--- config.mk ---
export PLATFORM = ihp-sg13g2
export DESIGN_NAME = adc_serial_responder
export DESIGN_NICKNAME = d
export VERILOG_FILES = /design/src/rtl/adc_serial_responder.sv
export SDC_FILE = /design/constraint.sdc
export NUM_CORES = 1
export LEC_CHECK = 0
export BUFFER_PORTS_ARGS = -buffer_cell sg13g2_buf_2
export CAP_MARGIN = 20
export CORE_UTILIZATION = 50
export DETAILED_ROUTE_END_ITERATION = 6
export GPL_TIMING_DRIVEN = 0
export HOLD_SLACK_MARGIN = 0.08
export PLACE_DENSITY = 0.79
export SKIP_CTS_REPAIR_TIMING = 1
export SYNTH_ARGS = -nofsm -noshare
export SYNTH_HDL_FRONTEND = slang
export SYNTH_SLANG_ARGS = --single-unit
--- constraint.sdc ---
create_clock -name clk -period 1.9 [get_ports clk]
set_input_delay 0.19 -clock clk [delete_from_list [all_inputs] [get_ports clk]]
set_output_delay 0.19 -clock clk [all_outputs]
set_load 0.05 [all_outputs]
--- src/rtl/adc_serial_responder.sv ---
// adc_serial_responder
//   Device end of the 8-channel serial ADC link. Synchronizes the master's
//   CS_N / SCLK / SADDR pins and detects their edges. It captures the 3-bit
//   channel address on SCLK rises 3..5. It shifts a FRAME_BITS-wide word,
//   made of leading zeros and then the DATA_W-bit sample, MSB first on ADC_SDAT.
//   The address decoded in one frame selects the channel returned in the next.
//   SYNC_STAGES must be at least 2: edges compare the last two stages.

module adc_serial_responder #(
    parameter int DATA_W      = 12,
    parameter int FRAME_BITS  = 16,
    parameter int SYNC_STAGES = 2
) (
    input  logic                  clk,
    input  logic                  reset,
    input  logic                  ADC_CS_N,
    input  logic                  ADC_SCLK,
    input  logic                  ADC_SADDR,
    input  logic [8*DATA_W-1:0]   ch_data,
    output logic                  ADC_SDAT,
    output logic [2:0]            cur_ch,
    output logic [2:0]            next_ch,
    output logic                  frame_active,
    output logic                  frame_done
);

    localparam int CNT_W = $clog2(FRAME_BITS + 1);
    localparam int PAD_W = FRAME_BITS - DATA_W;

    typedef enum logic [0:0] {
        ST_IDLE  = 1'b0,
        ST_SHIFT = 1'b1
    } state_t;

    // Build a frame word: zero padding followed by the selected channel sample.
    function automatic logic [FRAME_BITS-1:0] load_word(
        input logic [8*DATA_W-1:0] data,
        input logic [2:0]          ch
    );
        logic [DATA_W-1:0] sample;
        sample = data[int'(ch) * DATA_W +: DATA_W];
        return {{PAD_W{1'b0}}, sample};
    endfunction

    // Synchronizer chains; index 0 is the newest sample, SYNC_STAGES-1 the oldest.
    logic [SYNC_STAGES-1:0] cs_sync_q;
    logic [SYNC_STAGES-1:0] sclk_sync_q;
    logic [SYNC_STAGES-1:0] saddr_sync_q;

    logic                   cs_fall_s;
    logic                   cs_rise_s;
    logic                   sclk_rise_s;
    logic                   sclk_fall_s;
    logic                   s_saddr;

    state_t                 state_q, state_d;
    logic [FRAME_BITS-1:0]  shreg_q, shreg_d;
    logic [CNT_W-1:0]       rise_cnt_q, rise_cnt_d;
    logic [CNT_W-1:0]       rise_num_s;
    logic [2:0]             addr_q, addr_d;
    logic [2:0]             addr_cap_s;
    logic [2:0]             cur_ch_q, cur_ch_d;
    logic [2:0]             next_ch_q, next_ch_d;
    logic                   sdat_q, sdat_d;
    logic                   frame_active_q, frame_active_d;
    logic                   frame_done_q, frame_done_d;

    // Shift the raw pins through the synchronizer chains (idle levels on reset).
    always_ff @(posedge clk or posedge reset) begin
        if (reset) begin
            cs_sync_q    <= {SYNC_STAGES{1'b1}};
            sclk_sync_q  <= {SYNC_STAGES{1'b1}};
            saddr_sync_q <= {SYNC_STAGES{1'b0}};
        end else begin
            cs_sync_q    <= {cs_sync_q[SYNC_STAGES-2:0], ADC_CS_N};
            sclk_sync_q  <= {sclk_sync_q[SYNC_STAGES-2:0], ADC_SCLK};
            saddr_sync_q <= {saddr_sync_q[SYNC_STAGES-2:0], ADC_SADDR};
        end
    end

    // Edge detection between the last two synchronizer stages.
    always_comb begin
        cs_fall_s   = cs_sync_q[SYNC_STAGES-1]   & ~cs_sync_q[SYNC_STAGES-2];
        cs_rise_s   = ~cs_sync_q[SYNC_STAGES-1]  &  cs_sync_q[SYNC_STAGES-2];
        sclk_rise_s = ~sclk_sync_q[SYNC_STAGES-1] &  sclk_sync_q[SYNC_STAGES-2];
        sclk_fall_s = sclk_sync_q[SYNC_STAGES-1]  & ~sclk_sync_q[SYNC_STAGES-2];
        s_saddr     = saddr_sync_q[SYNC_STAGES-1];
    end

    // Rise number about to be counted, and the address with that rise's bit merged in.
    always_comb begin
        rise_num_s = rise_cnt_q + CNT_W'(1);
        addr_cap_s = addr_q;
        if (rise_num_s == CNT_W'(3)) begin
            addr_cap_s[2] = s_saddr;
        end else if (rise_num_s == CNT_W'(4)) begin
            addr_cap_s[1] = s_saddr;
        end else if (rise_num_s == CNT_W'(5)) begin
            addr_cap_s[0] = s_saddr;
        end else begin
            addr_cap_s = addr_q;
        end
    end

    // Frame FSM: next state, shift register, counters, channel tracking and output values.
    always_comb begin
        state_d        = state_q;
        shreg_d        = shreg_q;
        rise_cnt_d     = rise_cnt_q;
        addr_d         = addr_q;
        cur_ch_d       = cur_ch_q;
        next_ch_d      = next_ch_q;
        frame_done_d   = 1'b0;
        sdat_d         = 1'b0;
        frame_active_d = 1'b0;
        case (state_q)
            ST_IDLE: begin
                sdat_d         = 1'b0;
                frame_active_d = 1'b0;
                if (cs_fall_s) begin
                    shreg_d    = load_word(ch_data, next_ch_q);
                    cur_ch_d   = next_ch_q;
                    rise_cnt_d = '0;
                    addr_d     = 3'b000;
                    state_d    = ST_SHIFT;
                end else begin
                    state_d    = ST_IDLE;
                end
            end
            ST_SHIFT: begin
                sdat_d         = shreg_q[FRAME_BITS-1];
                frame_active_d = 1'b1;
                // A CS_N rise takes priority over any SCLK edge in the same clock.
                if (cs_rise_s) begin
                    state_d    = ST_IDLE;
                    rise_cnt_d = '0;
                    addr_d     = 3'b000;
                end else if (sclk_rise_s) begin
                    if (rise_num_s == CNT_W'(FRAME_BITS)) begin
                        // Last rise: publish the address and start the next frame at once.
                        frame_done_d = 1'b1;
                        next_ch_d    = addr_cap_s;
                        cur_ch_d     = addr_cap_s;
                        shreg_d      = load_word(ch_data, addr_cap_s);
                        rise_cnt_d   = '0;
                        addr_d       = 3'b000;
                    end else begin
                        rise_cnt_d   = rise_num_s;
                        addr_d       = addr_cap_s;
                    end
                end else if (sclk_fall_s) begin
                    // The fall preceding the first rise must not consume the MSB.
                    if (rise_cnt_q != '0) begin
                        shreg_d = {shreg_q[FRAME_BITS-2:0], 1'b0};
                    end else begin
                        shreg_d = shreg_q;
                    end
                end else begin
                    state_d = ST_SHIFT;
                end
            end
            default: begin
                state_d    = ST_IDLE;
                rise_cnt_d = '0;
                addr_d     = 3'b000;
            end
        endcase
    end

    // State, datapath and output registers.
    always_ff @(posedge clk or posedge reset) begin
        if (reset) begin
            state_q        <= ST_IDLE;
            shreg_q        <= '0;
            rise_cnt_q     <= '0;
            addr_q         <= 3'b000;
            cur_ch_q       <= 3'b000;
            next_ch_q      <= 3'b000;
            sdat_q         <= 1'b0;
            frame_active_q <= 1'b0;
            frame_done_q   <= 1'b0;
        end else begin
            state_q        <= state_d;
            shreg_q        <= shreg_d;
            rise_cnt_q     <= rise_cnt_d;
            addr_q         <= addr_d;
            cur_ch_q       <= cur_ch_d;
            next_ch_q      <= next_ch_d;
            sdat_q         <= sdat_d;
            frame_active_q <= frame_active_d;
            frame_done_q   <= frame_done_d;
        end
    end

    assign ADC_SDAT     = sdat_q;
    assign cur_ch       = cur_ch_q;
    assign next_ch      = next_ch_q;
    assign frame_active = frame_active_q;
    assign frame_done   = frame_done_q;

endmodule

# After elaboration in Yosys (flattened, before gate mapping)

Index checks and enable logic that the tools add are counted.

Muxes and demuxes: 36
Multipliers: 2
Eq/ne operators: 12
Reduce and logical (&&, ||, !) cells: 5
Add/sub/neg operators: 1
Shifts and indexed selects: 2
Bitwise gates (word level): 10

Operators with widths:

| operator                                              | count |
|---|---|
| variable part select 96 x 8 -> 12 bit                 | 2 |
| two-way mux 16 bit                                    | 6 |
| case mux 16 bit (2 select lines)                      | 1 |
| two-way mux 3 bit                                     | 8 |
| two-way mux 5 bit                                     | 4 |
| case mux 3 bit (2 select lines)                       | 2 |
| == test 5 x 3 -> 1 bit, second input constant         | 2 |
| multiplier 3 x 2 -> 5 bit, second input constant      | 2 |
| two-way mux 1 bit                                     | 10 |
| case mux 5 bit (2 select lines)                       | 1 |
| AND reduction 4 bit                                   | 2 |
| inequality test 2 bit, second input constant          | 3 |
| inequality test 3 x 2 -> 1 bit, second input constant | 2 |
| inequality test 3 bit, second input constant          | 2 |
| inverter 1 bit                                        | 6 |
| case mux 1 bit (2 select lines)                       | 3 |
| adder 5 x 1 -> 5 bit, second input constant           | 1 |
| == test 5 x 2 -> 1 bit, second input constant         | 1 |
| == test 5 bit, second input constant                  | 1 |
| AND reduction 5 bit                                   | 1 |
| nonzero test 5 bit                                    | 1 |
| bitwise AND 1 bit                                     | 4 |
| two-way mux 2 bit                                     | 1 |
| inequality test 2 x 1 -> 1 bit, second input constant | 1 |
| AND reduction 2 bit                                   | 1 |

Logic and storage cells: 80
Bits in registers: 40
Input bits: 101
Output and inout bits: 9

# Longest topological paths before layout

Gate-level depths: netlist of the first run.

Word-level depth: 11
Gate-level depth with buffers: 11
Depth with buffers taken out: 6

# Worst setup path before layout of the first run

No wires, ideal clock.

Path kind: reg-to-reg
Start: register next_ch_q[1], in the netlist next_ch[1]
End: register shreg_q[3]
Period minus slack after synthesis: 1.542 ns
Library setup time: 0.121 ns
Data required time: 1.779 ns
Stages on the path, launching flop included: 9
Arrival time: 1.421 ns
Slack: 0.358 ns
Path buffers: 3
Cells stage by stage: dfrbpq_1 -> buf_4 -> buf_2 -> buf_2 -> mux4_1 -> a221oi_1 -> nand4_1 -> nor2_1 -> nor3_2

Word-level cells in the longest chain between the ends: 4

RTL lines:

| item                                  | RTL line | source |
|---|---|---|
| start, declared                       | 63       | `logic [2:0] next_ch_q, next_ch_d;` |
| start signal, assigned                | 188      | `next_ch_q <= next_ch_d;` |
| multiplier 3 x 2 -> 5 bit             | 41       | `sample = data[int'(ch) * DATA_W +: DATA_W];` |
| variable part select 96 x 8 -> 12 bit | 41       |  |
| two-way mux 16 bit                    | 120      | `if (cs_fall_s) begin` |
| case mux 16 bit (2 select lines)      | 116      | `case (state_q)` |
| end signal, assigned                  | 184      | `shreg_q <= shreg_d;` |
| end, declared                         | 57       | `logic [FRAME_BITS-1:0] shreg_q, shreg_d;` |

No other way between the ends. The select of a mux whose other input is x is not followed.
A chain may end at the register's enable or synchronous reset.

# Worst setup path after layout of the first run

Same ends and word-level chain as after synthesis.

==> summary.txt, run 1 <==
Floorplan
  • FP Rows: 30
  • Chip Width: ~150 um
  • Die height: 151 um
  • I/O Pins: between 100 and 150
  • Core area: 13100 um^2
  • Tap Cells: 0
  • Starting Density: 0.512
  • Die footprint: between 20000 and 25000 um^2

Synth
  • Syn_area_per_cell: between 15 and 20 um^2
  • Net count after synthesis: approximately 500
  • Yosys cell types: 33
  • Mapped Area: between 6000 and 7000 um^2
  • Synth Register Bits: 40
  • Synth Instances: 400
  • Synth warn: 1
  • Sequential share of the synthesized area: 0.293
  • Primary FF master, synth: dfrbpq_1

Place
  • Number of port buffers: 109
  • GPL Wtd Cong: 0.581
  • Post-DP HPWL: approximately 16000 um
  • Cells after DPL: 542
  • Post-place instance area: between 7000 and 8000 um^2

CTS
  • Clock slew seen by the registers of the worst setup and hold paths: 0.05 ns
  • Clk buf depth: 2
  • H-tree levels: 3
  • Later-pin clock latency in the skew report: 0.23 ns
  • CTS tree: done
  • CTS Buf Count: 9
  • CTS Sinks: 40
  • Root Buffer: buf_4

STA
  • Clock Skews: ~0.0086 ns
  • Setup TNS: 0 ns
  • Worst slew pin tran: 0.355 ns
  • Max-slew violations: 0
  • Crit path time final: 1.81 ns
  • Hold violation count in the final report: 0
  • Fmax: between 0.5 and 0.6 GHz
  • Final period util: 0.954
  • RSZ-0062 raised after global routing: false
  • Worst-case headroom to the max-slew limit: 0.858
  • Max-fanout violation count: 0
  • Final setup fails: 0
  • Hold_ws: around 0.2 ns

Job
  • Max cap viols: 0

Detailed routing
  • 1st-pass router iterations: 5
  • Post-Route WL: 19200 um
  • Vias: 4030
  • Routed Metal4 length: between 1500 and 2000 um
  • Antenna Nets Post-Route: 0
  • # DRC: 0
  • DRT iter0 DRCs: between 400 and 500
  • Post-DR wirelength/cell: approximately 35 um
  • DR WL Metal3: a little over 8000 um
  • Vias per cell: around 7.3
  • Top layer in use: Metal5
  • Metal2 Wirelength: 9120 um

Setup path
  • Flop2flop setup slack: a little under 0.09 ns
  • CP peak stage delay: approximately 0.18 ns
  • Cell mode on critical path: buf_4
  • CP Max Fanout: 8
  • Critical Path AT: slightly below 2 ns
  • Crit end category: register
  • Slowest CP cell: dfrbpq_1
  • Buffers and inverters on the worst path: 6
  • Cells along the critical path: buf_4 -> buf_4 -> buf_4 -> buf_4 -> buf_2 -> buf_2 -> mux4_1 -> a221oi_1 -> nand4_1 -> nor2_1 -> nor3_2
  • Req. time, crit path: between 2 and 2.5 ns
  • Critical path class: register to register
  • Startpoint types: register
  • Crit path max-delay family: buffers and inverters

Finish
  • Most frequent cells in the layout: 125 x buf_2, 44 x mux2_1, 39 x dfrbpq_1
  • Fin cells: between 500 and 600
  • Final instance area: a little over 8000 um^2
  • Area growth syn-to-layout: 22.0%
  • Inserted Diodes: 0
  • Nets@finish: between 600 and 700
  • Most common cell after layout, fill and taps aside: buf_2
  • Post-layout util: 0.625
  • Share of cells above drive strength 1: 0.301

Hold path
  • Min-Delay Path Class: register to register

Global routing
  • Total GRT Usage: 0.115
  • First-pass GRT wire length: 28600 um
  • Number of global-route vias before repair: between 3000 and 4000
  • Antenna violations before repair: 0
  • Gr ovfl total: 0
  • Largest net degree at the start of global routing: 9

Power and ir drop
  • P_leak: 0.360 uW
  • Power per cell area: approximately 300 nW/um^2
  • Max VDD drop: about 8.7 mV

Status
  • Status: finished, final reports clean
-- layer usage --
layer   track usage  vias to the layer above
Metal3        0.178                      287
Metal1            -                     1850
Metal4       0.0118                       12
Metal5            0                        -
Metal2        0.282                     1881
-- power breakdown --
group | internal, uW | switching (uW) | total [uW]
Sequential | 1320 | 55.2 | 1370
Clock | 173 | 184 | 357
Combinational | 386 | 370 | 756
-- registers in the layout (all words and copies together), names as in the netlist --
register      cells
shreg_q          16
rise_cnt_q        5
addr_q            3
cur_ch            3
next_ch           3
cs_sync_q         2
saddr_sync_q      2
sclk_sync_q       2
ADC_SDAT          1
frame_active      1
frame_done        1
state_q           1
-- cell families after synthesis --
group | synth area share
compound gates | 0.111
buf+inv | 0.0955
xor+xnor | 0.00434
flops | 0.293
mux | 0.282
simple gates | 0.215
-- stage by stage --
| stage | setup slack, ns | total power, uW |
|---|---|---|
| 5_1_grt | 0.00908 | 2590 |
| 2_1_floorplan | 0.358 | 1870 |
| 3_5_place_dp | -0.434 | 2110 |
| 4_1_cts | -0.442 | 2460 |
| 3_3_place_gp | 0.318 | 2070 |
| 6_report | 0.0872 | 2490 |
-- path summary, 6_finish.rpt --
kind | cells past startpoint | to | start
max in group asynchronous | 5 | frame_done$_DFF_PP0_ | reset
min in group asynchronous | 3 | shreg_q[6]$_DFFE_PP0P_ | reset
worst min-delay path | 0 | saddr_sync_q[1]$_DFF_PP0_ | saddr_sync_q[0]$_DFF_PP0_
worst min register to register | 0 | saddr_sync_q[1]$_DFF_PP0_ | saddr_sync_q[0]$_DFF_PP0_
worst max-delay path | 11 | shreg_q[3]$_DFFE_PP0P_ | next_ch[1]$_DFFE_PP0P_
worst max register to register | 11 | shreg_q[3]$_DFFE_PP0P_ | next_ch[1]$_DFFE_PP0P_
-- cells in the mapped netlist (13+ instances only) --
| master | n | area [um^2] |
|---|---|---|
| nand3_1 | 23 | 209 |
| mux4_1 | 28 | 1070 |
| nor2_1 | 21 | 152 |
| a21oi_1 | 29 | 263 |
| buf_2 | 13 | 118 |
| dfrbpq_1 | 40 | 1960 |
| nand2_1 | 38 | 276 |
| inv_1 | 24 | 131 |
| o21ai_1 | 13 | 118 |
| a221oi_1 | 13 | 189 |
| mux2_1 | 44 | 798 |
-- cell type report --
| class | instances | area [um^2] |
|---|---|---|
| fill | 681 | 4900 |
| multi-input combinational | 298 | 4100 |
| sequential | 40 | 1960 |
| timing repair buffer | 146 | 1330 |
| buffer | 38 | 513 |
| inverter | 24 | 132 |
| clock buffer | 9 | 131 |
(Power assumes the default switching activity.)
==> inputs of run 2 (changes only) <==
--- a/config.mk
+++ b/config.mk
@@ -5,13 +5,14 @@
 export SDC_FILE = /design/constraint.sdc
 export NUM_CORES = 1
 export LEC_CHECK = 0
+export ABC_AREA = 1
 export BUFFER_PORTS_ARGS = -buffer_cell sg13g2_buf_2
 export CAP_MARGIN = 20
 export CORE_UTILIZATION = 50
 export DETAILED_ROUTE_END_ITERATION = 6
 export GPL_TIMING_DRIVEN = 0
 export HOLD_SLACK_MARGIN = 0.08
-export PLACE_DENSITY = 0.79
+export PLACE_DENSITY = 0.78
 export SKIP_CTS_REPAIR_TIMING = 1
 export SYNTH_ARGS = -nofsm -noshare
 export SYNTH_HDL_FRONTEND = slang
==> run 2 against run 1 <==
Area after synthesis increased by 0.24%. Register-to-register slack better by 0.07 ns. Total power is 8.9% higher. Synthesized cell count rose by 52%. Maximum frequency grew 3.8%. First-iteration DRC count is 5.3% higher. Critical endpoint is now shreg_q[4]$_DFFE_PP0P_. Largest cell class unchanged.
==> summary.txt, run 2 <==
Floorplan
  • Die footprint: 22700 um^2 (about the same)
  • Core area: 13100 um^2 (unchanged)
  • FP Rows: 30 (unchanged)
  • Chip Width: 151 um (about the same)
  • Tap Cells: 0 (unchanged)
  • Die height: 151 um (about the same)
  • Starting Density: 0.513 (was 0.512)
  • I/O Pins: 110 (unchanged)

Synth
  • Synth area leader: dfrbpq_1 (unchanged)
  • Synth Instances: 608 (was 400)
  • Most common cell in the netlist: nand3_1 (was mux2_1)
  • Synth top area share: 0.292 (was 0.293)
  • Sequential share of the synthesized area: 0.292 (was 0.293)
  • Synth Register Bits: 40 (unchanged)
  • Synth top area cells: dfrbpq_1 29%, nand3_1 16%, a21oi_1 10%, o21ai_1 9.1%, nand2_1 8.2% (was dfrbpq_1 29%, mux4_1 16%, mux2_1 12%, nand2_1 4.1%, a21oi_1 3.9%)
  • Yosys cell types: 25 (was 33)
  • Mapped Area: 6710 um^2 (was 6690 um^2)
  • Syn_area_per_cell: 11.0 um^2 (was 16.7 um^2)
  • Primary FF master, synth: dfrbpq_1 (unchanged)
  • Synth warn: 1 (unchanged)
  • Synth top cells by count: 119 x nand3_1, 82 x inv_1, 77 x a21oi_1, 76 x nand2_1, 67 x o21ai_1 (was 44 x mux2_1, 40 x dfrbpq_1, 38 x nand2_1, 29 x a21oi_1, 28 x mux4_1)
  • Net count after synthesis: 709 (was 501)

Finish
  • Most common cell after layout, fill and taps aside: buf_2 (unchanged)
  • Largest register FFs: 16 (unchanged)
  • Share of cells above drive strength 1: 0.212 (was 0.301)
  • Nets@finish: 883 (was 658)
  • Inserted Diodes: 0 (unchanged)
  • Area growth syn-to-layout: 23.3% (was 22.0%)
  • Filler cell count in the final layout: 761 (was 681)
  • Largest register by flop count: shreg_q (unchanged)
  • Biggest regs: shreg_q x16, rise_cnt_q x5 (unchanged)
  • Fin cells: 780 (was 555)
  • Most frequent cells in the layout: 140 x buf_2, 119 x nand3_1, 82 x inv_1 (was 125 x buf_2, 44 x mux2_1, 39 x dfrbpq_1)

Detailed routing
  • Antenna Nets Post-Route: 0 (unchanged)
  • Post-DR wirelength/cell: 29.0 um (was 34.6 um)
  • Post-Route WL: 22600 um (was 19200 um)
  • Vias: 5053 (was 4030)
  • # DRC: 0 (unchanged)
  • DRT iter0 DRCs: 460 (was 437)
  • 1st-pass router iterations: 4 (was 5)
  • Vias per cell: 6.48 (was 7.26)

Setup path
  • FF-to-FF End: shreg_q[4]$_DFFE_PP0P_ (was shreg_q[3]$_DFFE_PP0P_)
  • Worst setup path endpoint: shreg_q[4]$_DFFE_PP0P_ (was shreg_q[3]$_DFFE_PP0P_)
  • Worst r2r src: rise_cnt_q[3]$_DFFE_PP0P_ (was next_ch[1]$_DFFE_PP0P_)
  • Req. time, crit path: 2.01 ns (was 2.02 ns)
  • Flop2flop setup slack: 0.15 ns (was 0.09 ns)
  • Crit path from: rise_cnt_q[3]$_DFFE_PP0P_ (was next_ch[1]$_DFFE_PP0P_)
  • Worst Reg-to-Reg Cells: 13 (was 11)
  • Crit end category: register (unchanged)
  • Critical path class: register to register (unchanged)
  • Critical Path AT: 1.86 ns (was 1.93 ns)
  • Startpoint types: register (unchanged)
  • CP Max Fanout: 8 (unchanged)

STA
  • Fmax: 0.572 GHz (was 0.552 GHz)
  • Hold violation count in the final report: 0 (unchanged)
  • Hold_ws: 0.203 ns (was 0.197 ns)
  • Final WS setup: 0.153 ns (was 0.0872 ns)
  • Clock Skews: 0.00645 ns (was 0.00856 ns)
  • Max-slew violations: 0 (unchanged)
  • Worst-case headroom to the max-slew limit: 0.871 (was 0.858)
  • Worst slew pin tran: 0.323 ns (was 0.355 ns)
  • Crit path time final: 1.75 ns (was 1.81 ns)
  • RSZ-0062 raised after global routing: false (unchanged)
  • Max-fanout violation count: 0 (unchanged)
  • Final period util: 0.919 (was 0.954)
  • Final setup fails: 0 (unchanged)

Job
  • Max cap viols: 0 (unchanged)

Global routing
  • Number of global-route vias before repair: 4941 (was 3991)
  • Largest net degree at the start of global routing: 9 (unchanged)
  • Gr ovfl total: 0 (unchanged)
  • Total GRT Usage: 0.137 (was 0.115)
  • First-pass GRT wire length: 34100 um (was 28600 um)
  • Antenna violations before repair: 0 (unchanged)

Place
  • Dpl ws: -0.00966 ns (was -0.434 ns)
  • Number of port buffers: 109 (unchanged)
  • Cells after DPL: 764 (was 542)
  • Post-DP HPWL: 18200 um (was 15800 um)
  • GPL Wtd Cong: 0.541 (was 0.581)

CTS
  • Clock slew seen by the registers of the worst setup and hold paths: 0.04 ns (was 0.05 ns)
  • Later-pin clock latency in the skew report: 0.24 ns (was 0.23 ns)
  • Clk buf depth: 2 (unchanged)
  • CTS Buf Count: 9 (unchanged)
  • CTS Sinks: 40 (unchanged)
  • H-tree levels: 3 (unchanged)
  • CTS tree: done (unchanged)
  • Root Buffer: buf_4 (unchanged)

Status
  • Status: finished, final reports clean (unchanged)

Power and ir drop
  • P_leak: 0.335 uW (was 0.360 uW)
  • Max VDD drop: 6.60 mV (was 8.72 mV)
  • Tot Pwr: 2710 uW (was 2490 uW)
  • Power per cell area: 327 nW/um^2 (was 305 nW/um^2)

Hold path
  • Min-Delay Path Class: register to register (unchanged)
[run 2: changes by cell type after synthesis, moves of 9 or more]
cell	change
nand2_1	+38
inv_1	+58
a221oi_1	-11
mux2_1	-44
nand4_1	-10
buf_1	+9
nand3_1	+96
a21oi_1	+48
nand2b_1	+36
mux4_1	-28
o21ai_1	+54
a22oi_1	-10
or3_1	-9
[run 2: metrics by stage]
stage / utilization / cell area, um^2 / setup TNS [ns]
after floorplan: - / 6710 / 0
after global placement: 0.589 / 7700 / 0
after detailed placement: 0.615 / 8040 / -0.0119
after CTS: 0.625 / 8170 / -0.172
after global routing: 0.633 / 8270 / 0
final: 0.633 / 8270 / 0
[run 2: routing by layer]
metal   up-vias  wire length, um  track usage
Metal1     2380                -            -
Metal2     2274            10000        0.315
Metal3      373            10000        0.220
Metal4       26             2480       0.0252
Metal5        -              135     0.000480
[run 2: cell families (layout without fill, tap and decap cells)]
logic type             Yosys count  after routing  synth area share
flip-flops                      40             40             0.292
buffers and inverters          129            301             0.134
AND/OR/NAND/NOR                289            289             0.367
AO/OA/AOI/OAI                  150            150             0.207
[run 2: critical path, cell delays in order (launching register included)]
cell	delay (ns)
dfrbpq_1	0.21
nor3_2	0.20
nand3_1	0.12
buf_2	0.11
nand2_2	0.06
buf_8	0.08
buf_2	0.15
buf_8	0.11
buf_1	0.21
nand2b_1	0.10
nand3_1	0.06
nand3_1	0.08
nand3_1	0.06
a21oi_1	0.08
[run 2: area by class of cell]
cell class | count | area, um^2 | share of cell area
Clock buffer | 9 | 131 | 0.0158
Sequential cell | 40 | 1960 | 0.237
Buffer | 44 | 423 | 0.0511
Multi-Input combinational cell | 439 | 3850 | 0.466
Inverter | 85 | 475 | 0.0575
Timing Repair Buffer | 163 | 1430 | 0.173
[run 2: worst min-delay path by stage]
stage,start,endpoint,slack (ns),depth (start not counted)
after floorplan,saddr_sync_q[0]$_DFF_PP0_,saddr_sync_q[1]$_DFF_PP0_,0.18,0
after global placement,saddr_sync_q[0]$_DFF_PP0_,saddr_sync_q[1]$_DFF_PP0_,0.19,0
after detailed placement,saddr_sync_q[0]$_DFF_PP0_,saddr_sync_q[1]$_DFF_PP0_,0.19,0
after CTS,ADC_SADDR,saddr_sync_q[0]$_DFF_PP0_,0.03,1
after global routing,saddr_sync_q[0]$_DFF_PP0_,saddr_sync_q[1]$_DFF_PP0_,0.21,0
final,saddr_sync_q[0]$_DFF_PP0_,saddr_sync_q[1]$_DFF_PP0_,0.20,0
[run 2: power by group]
part / switching, uW / internal [uW]
combinational: 586 / 378
sequential: 53.2 / 1320
clock: 200 / 174
total: 840 / 1870
==> inputs of run 3 (changes only) <==
--- a/config.mk
+++ b/config.mk
@@ -8,11 +8,13 @@
 export ABC_AREA = 1
 export BUFFER_PORTS_ARGS = -buffer_cell sg13g2_buf_2
 export CAP_MARGIN = 20
-export CORE_UTILIZATION = 50
+export CELL_PAD_IN_SITES_DETAIL_PLACEMENT = 0
+export CELL_PAD_IN_SITES_GLOBAL_PLACEMENT = 1
+export CORE_UTILIZATION = 40
 export DETAILED_ROUTE_END_ITERATION = 6
 export GPL_TIMING_DRIVEN = 0
 export HOLD_SLACK_MARGIN = 0.08
-export PLACE_DENSITY = 0.78
+export PLACE_DENSITY = 0.86
 export SKIP_CTS_REPAIR_TIMING = 1
 export SYNTH_ARGS = -nofsm -noshare
 export SYNTH_HDL_FRONTEND = slang
==> run 3 against run 2 <==
Sequential power barely moved. Final area barely moved. First-iteration DRC count fell by 11%. Utilization fell by 12 points. Cell count fell by 0.13%. Critical path type unchanged. Flip-flop and latch count did not move. Worst setup slack improved by 0.0014 ns. Clock skew barely moved. Maximum frequency barely moved.
==> summary.txt, run 3 (same netlist as run 2, synthesis figures left out) <==
Status
  • Status: finished, final reports clean (unchanged)

CTS
  • H-tree levels: 3 (unchanged)
  • Later-pin clock latency in the skew report: 0.23 ns (was 0.24 ns)
  • CTS Sinks: 40 (unchanged)
  • CTS Buf Count: 9 (unchanged)
  • Clk buf depth: 2 (unchanged)
  • CTS tree: done (unchanged)
  • Root Buffer: buf_4 (unchanged)
  • Clock slew seen by the registers of the worst setup and hold paths: 0.04 ns (about the same)

STA
  • Final setup fails: 0 (unchanged)
  • Fmax: 0.573 GHz (was 0.572 GHz)
  • Hold violation count in the final report: 0 (unchanged)
  • Final period util: 0.919 (about the same)
  • Hold_ws: 0.198 ns (was 0.203 ns)
  • Worst slew pin tran: 0.293 ns (was 0.323 ns)
  • Crit path time final: 1.75 ns (about the same)
  • Max-fanout violation count: 0 (unchanged)
  • Max-slew violations: 0 (unchanged)
  • RSZ-0062 raised after global routing: false (unchanged)
  • Worst-case headroom to the max-slew limit: 0.883 (was 0.871)
  • Clock Skews: 0.00597 ns (was 0.00645 ns)

Place
  • Post-place instance area: 8040 um^2 (unchanged)
  • Post-DP HPWL: 18900 um (was 18200 um)
  • Number of port buffers: 109 (unchanged)
  • GPL Wtd Cong: 0.532 (was 0.541)

Floorplan
  • Die height: 164 um (was 151 um)
  • I/O Pins: 110 (unchanged)
  • Tap Cells: 0 (unchanged)
  • Starting Density: 0.416 (was 0.513)
  • FP Rows: 33 (was 30)
  • Core area: 16100 um^2 (was 13100 um^2)
  • Die footprint: 27100 um^2 (was 22700 um^2)
  • Chip Width: 164 um (was 151 um)

Detailed routing
  • Post-Route WL: 23600 um (was 22600 um)
  • 1st-pass router iterations: 4 (unchanged)
  • Post-DR wirelength/cell: 30.3 um (was 29.0 um)
  • Antenna Nets Post-Route: 0 (unchanged)
  • Vias per cell: 6.38 (was 6.48)
  • # DRC: 0 (unchanged)
  • Vias: 4967 (was 5053)
  • DRT iter0 DRCs: 408 (was 460)

Setup path
  • Cells along the critical path: buf_2 -> buf_1 -> nand2_1 -> buf_2 -> buf_2 -> inv_4 -> buf_2 -> o21ai_1 -> nand3_1 -> buf_4 -> inv_4 -> buf_2 -> buf_2 -> nor2_1 -> a21oi_1 (was nor3_2 -> nand3_1 -> buf_2 -> nand2_2 -> buf_8 -> buf_2 -> buf_8 -> buf_1 -> nand2b_1 -> nand3_1 -> nand3_1 -> nand3_1 -> a21oi_1)
  • Critical path class: register to register (unchanged)
  • Crit end category: register (unchanged)
  • Slowest CP cell: dfrbpq_1 (unchanged)
  • Buffers and inverters on the worst path: 10 (was 5)
  • Critical Path AT: 1.85 ns (was 1.86 ns)
  • CP Max Fanout: 8 (unchanged)
  • Cell mode on critical path: buf_2 (was nand3_1)
  • Startpoint types: register (unchanged)
  • CP peak stage delay: 0.18 ns (was 0.21 ns)
  • Crit path max-delay family: buffers and inverters (was simple AND/OR/NAND/NOR gates)
  • Req. time, crit path: 2.00 ns (was 2.01 ns)

Finish
  • Share of cells above drive strength 1: 0.214 (was 0.212)
  • Biggest regs: shreg_q x16, rise_cnt_q x5 (unchanged)
  • Area growth syn-to-layout: 23.2% (was 23.3%)
  • Most common cell after layout, fill and taps aside: buf_2 (unchanged)
  • Most frequent cells in the layout: 142 x buf_2, 119 x nand3_1, 82 x inv_1 (was 140 x buf_2, 119 x nand3_1, 82 x inv_1)
  • Inserted Diodes: 0 (unchanged)
  • Final instance area: 8270 um^2 (about the same)
  • Largest register by flop count: shreg_q (unchanged)
  • Largest register FFs: 16 (unchanged)
  • Nets@finish: 882 (was 883)

Global routing
  • First-pass GRT wire length: 35300 um (was 34100 um)
  • Total GRT Usage: 0.118 (was 0.137)
  • Antenna violations before repair: 0 (unchanged)
  • Gr ovfl total: 0 (unchanged)
  • Number of global-route vias before repair: 5030 (was 4941)
  • Largest net degree at the start of global routing: 9 (unchanged)

Power and ir drop
  • Max VDD drop: 4.61 mV (was 6.60 mV)
  • Power per cell area: 328 nW/um^2 (was 327 nW/um^2)
  • P_leak: 0.513 uW (was 0.335 uW)

Job
  • Max cap viols: 0 (unchanged)

Hold path
  • Min-Delay Path Class: register to register (unchanged)
[run 3: cell count changes in the layout (fill, tap and decap cells not counted)]
cell   delta
buf_1     -3
buf_2     +2
[run 3: path summary, 6_finish.rpt]
path,endpoint,cells past startpoint,start,slack [ns]
min reg2reg,saddr_sync_q[1]$_DFF_PP0_,0,saddr_sync_q[0]$_DFF_PP0_,0.20
max,shreg_q[3]$_DFFE_PP0P_,15,state_q$_DFF_PP0_,0.15
min in group asynchronous,shreg_q[0]$_DFFE_PP0P_,3,reset,0.44
max reg2reg,shreg_q[3]$_DFFE_PP0P_,15,state_q$_DFF_PP0_,0.15
max in group asynchronous,rise_cnt_q[4]$_DFFE_PP0P_,4,reset,1.15
min,saddr_sync_q[1]$_DFF_PP0_,0,saddr_sync_q[0]$_DFF_PP0_,0.20
[run 3: where the power goes]
part           internal, uW  switching (uW)
sequential             1320            51.3
combinational           379             597
clock                   174             197
[run 3: worst register-to-register path, stage by stage (launching register included)]
cell and delay, ns:
dfrbpq_1 0.18, buf_2 0.08, buf_1 0.17, nand2_1 0.09, buf_2 0.09, buf_2 0.14
inv_4 0.05, buf_2 0.15, o21ai_1 0.07, nand3_1 0.05, buf_4 0.13, inv_4 0.06
buf_2 0.09, buf_2 0.13, nor2_1 0.09, a21oi_1 0.05
[run 3: per-stage QoR]
stage               utilization  std cells  worst slack [ns]  power, uW  setup TNS, ns
detailed placement        0.499        764           -0.0504       2310         -0.388
CTS                       0.507        773           -0.0834       2670         -0.657
finish                    0.513        779             0.154       2710              0
global placement          0.478        717             0.447       2240              0
global route              0.513        779            0.0224       2840              0
floorplan                     -        608             0.667       1940              0
[run 3: area by class of cell]
cell class / count / area (um^2)
buffer: 44 / 423
fill: 1057 / 7840
multi-input combinational: 439 / 3850
inverter: 85 / 475
timing repair buffer: 162 / 1430
clock buffer: 9 / 131
sequential: 40 / 1960
[run 3: layer usage]
layer / GRT usage / up-vias / wire length, um
Metal5: 0 / - / 163
Metal4: 0.00845 / 12 / 1990
Metal3: 0.195 / 294 / 10700
Metal2: 0.279 / 2279 / 10700
Metal1: - / 2382 / -
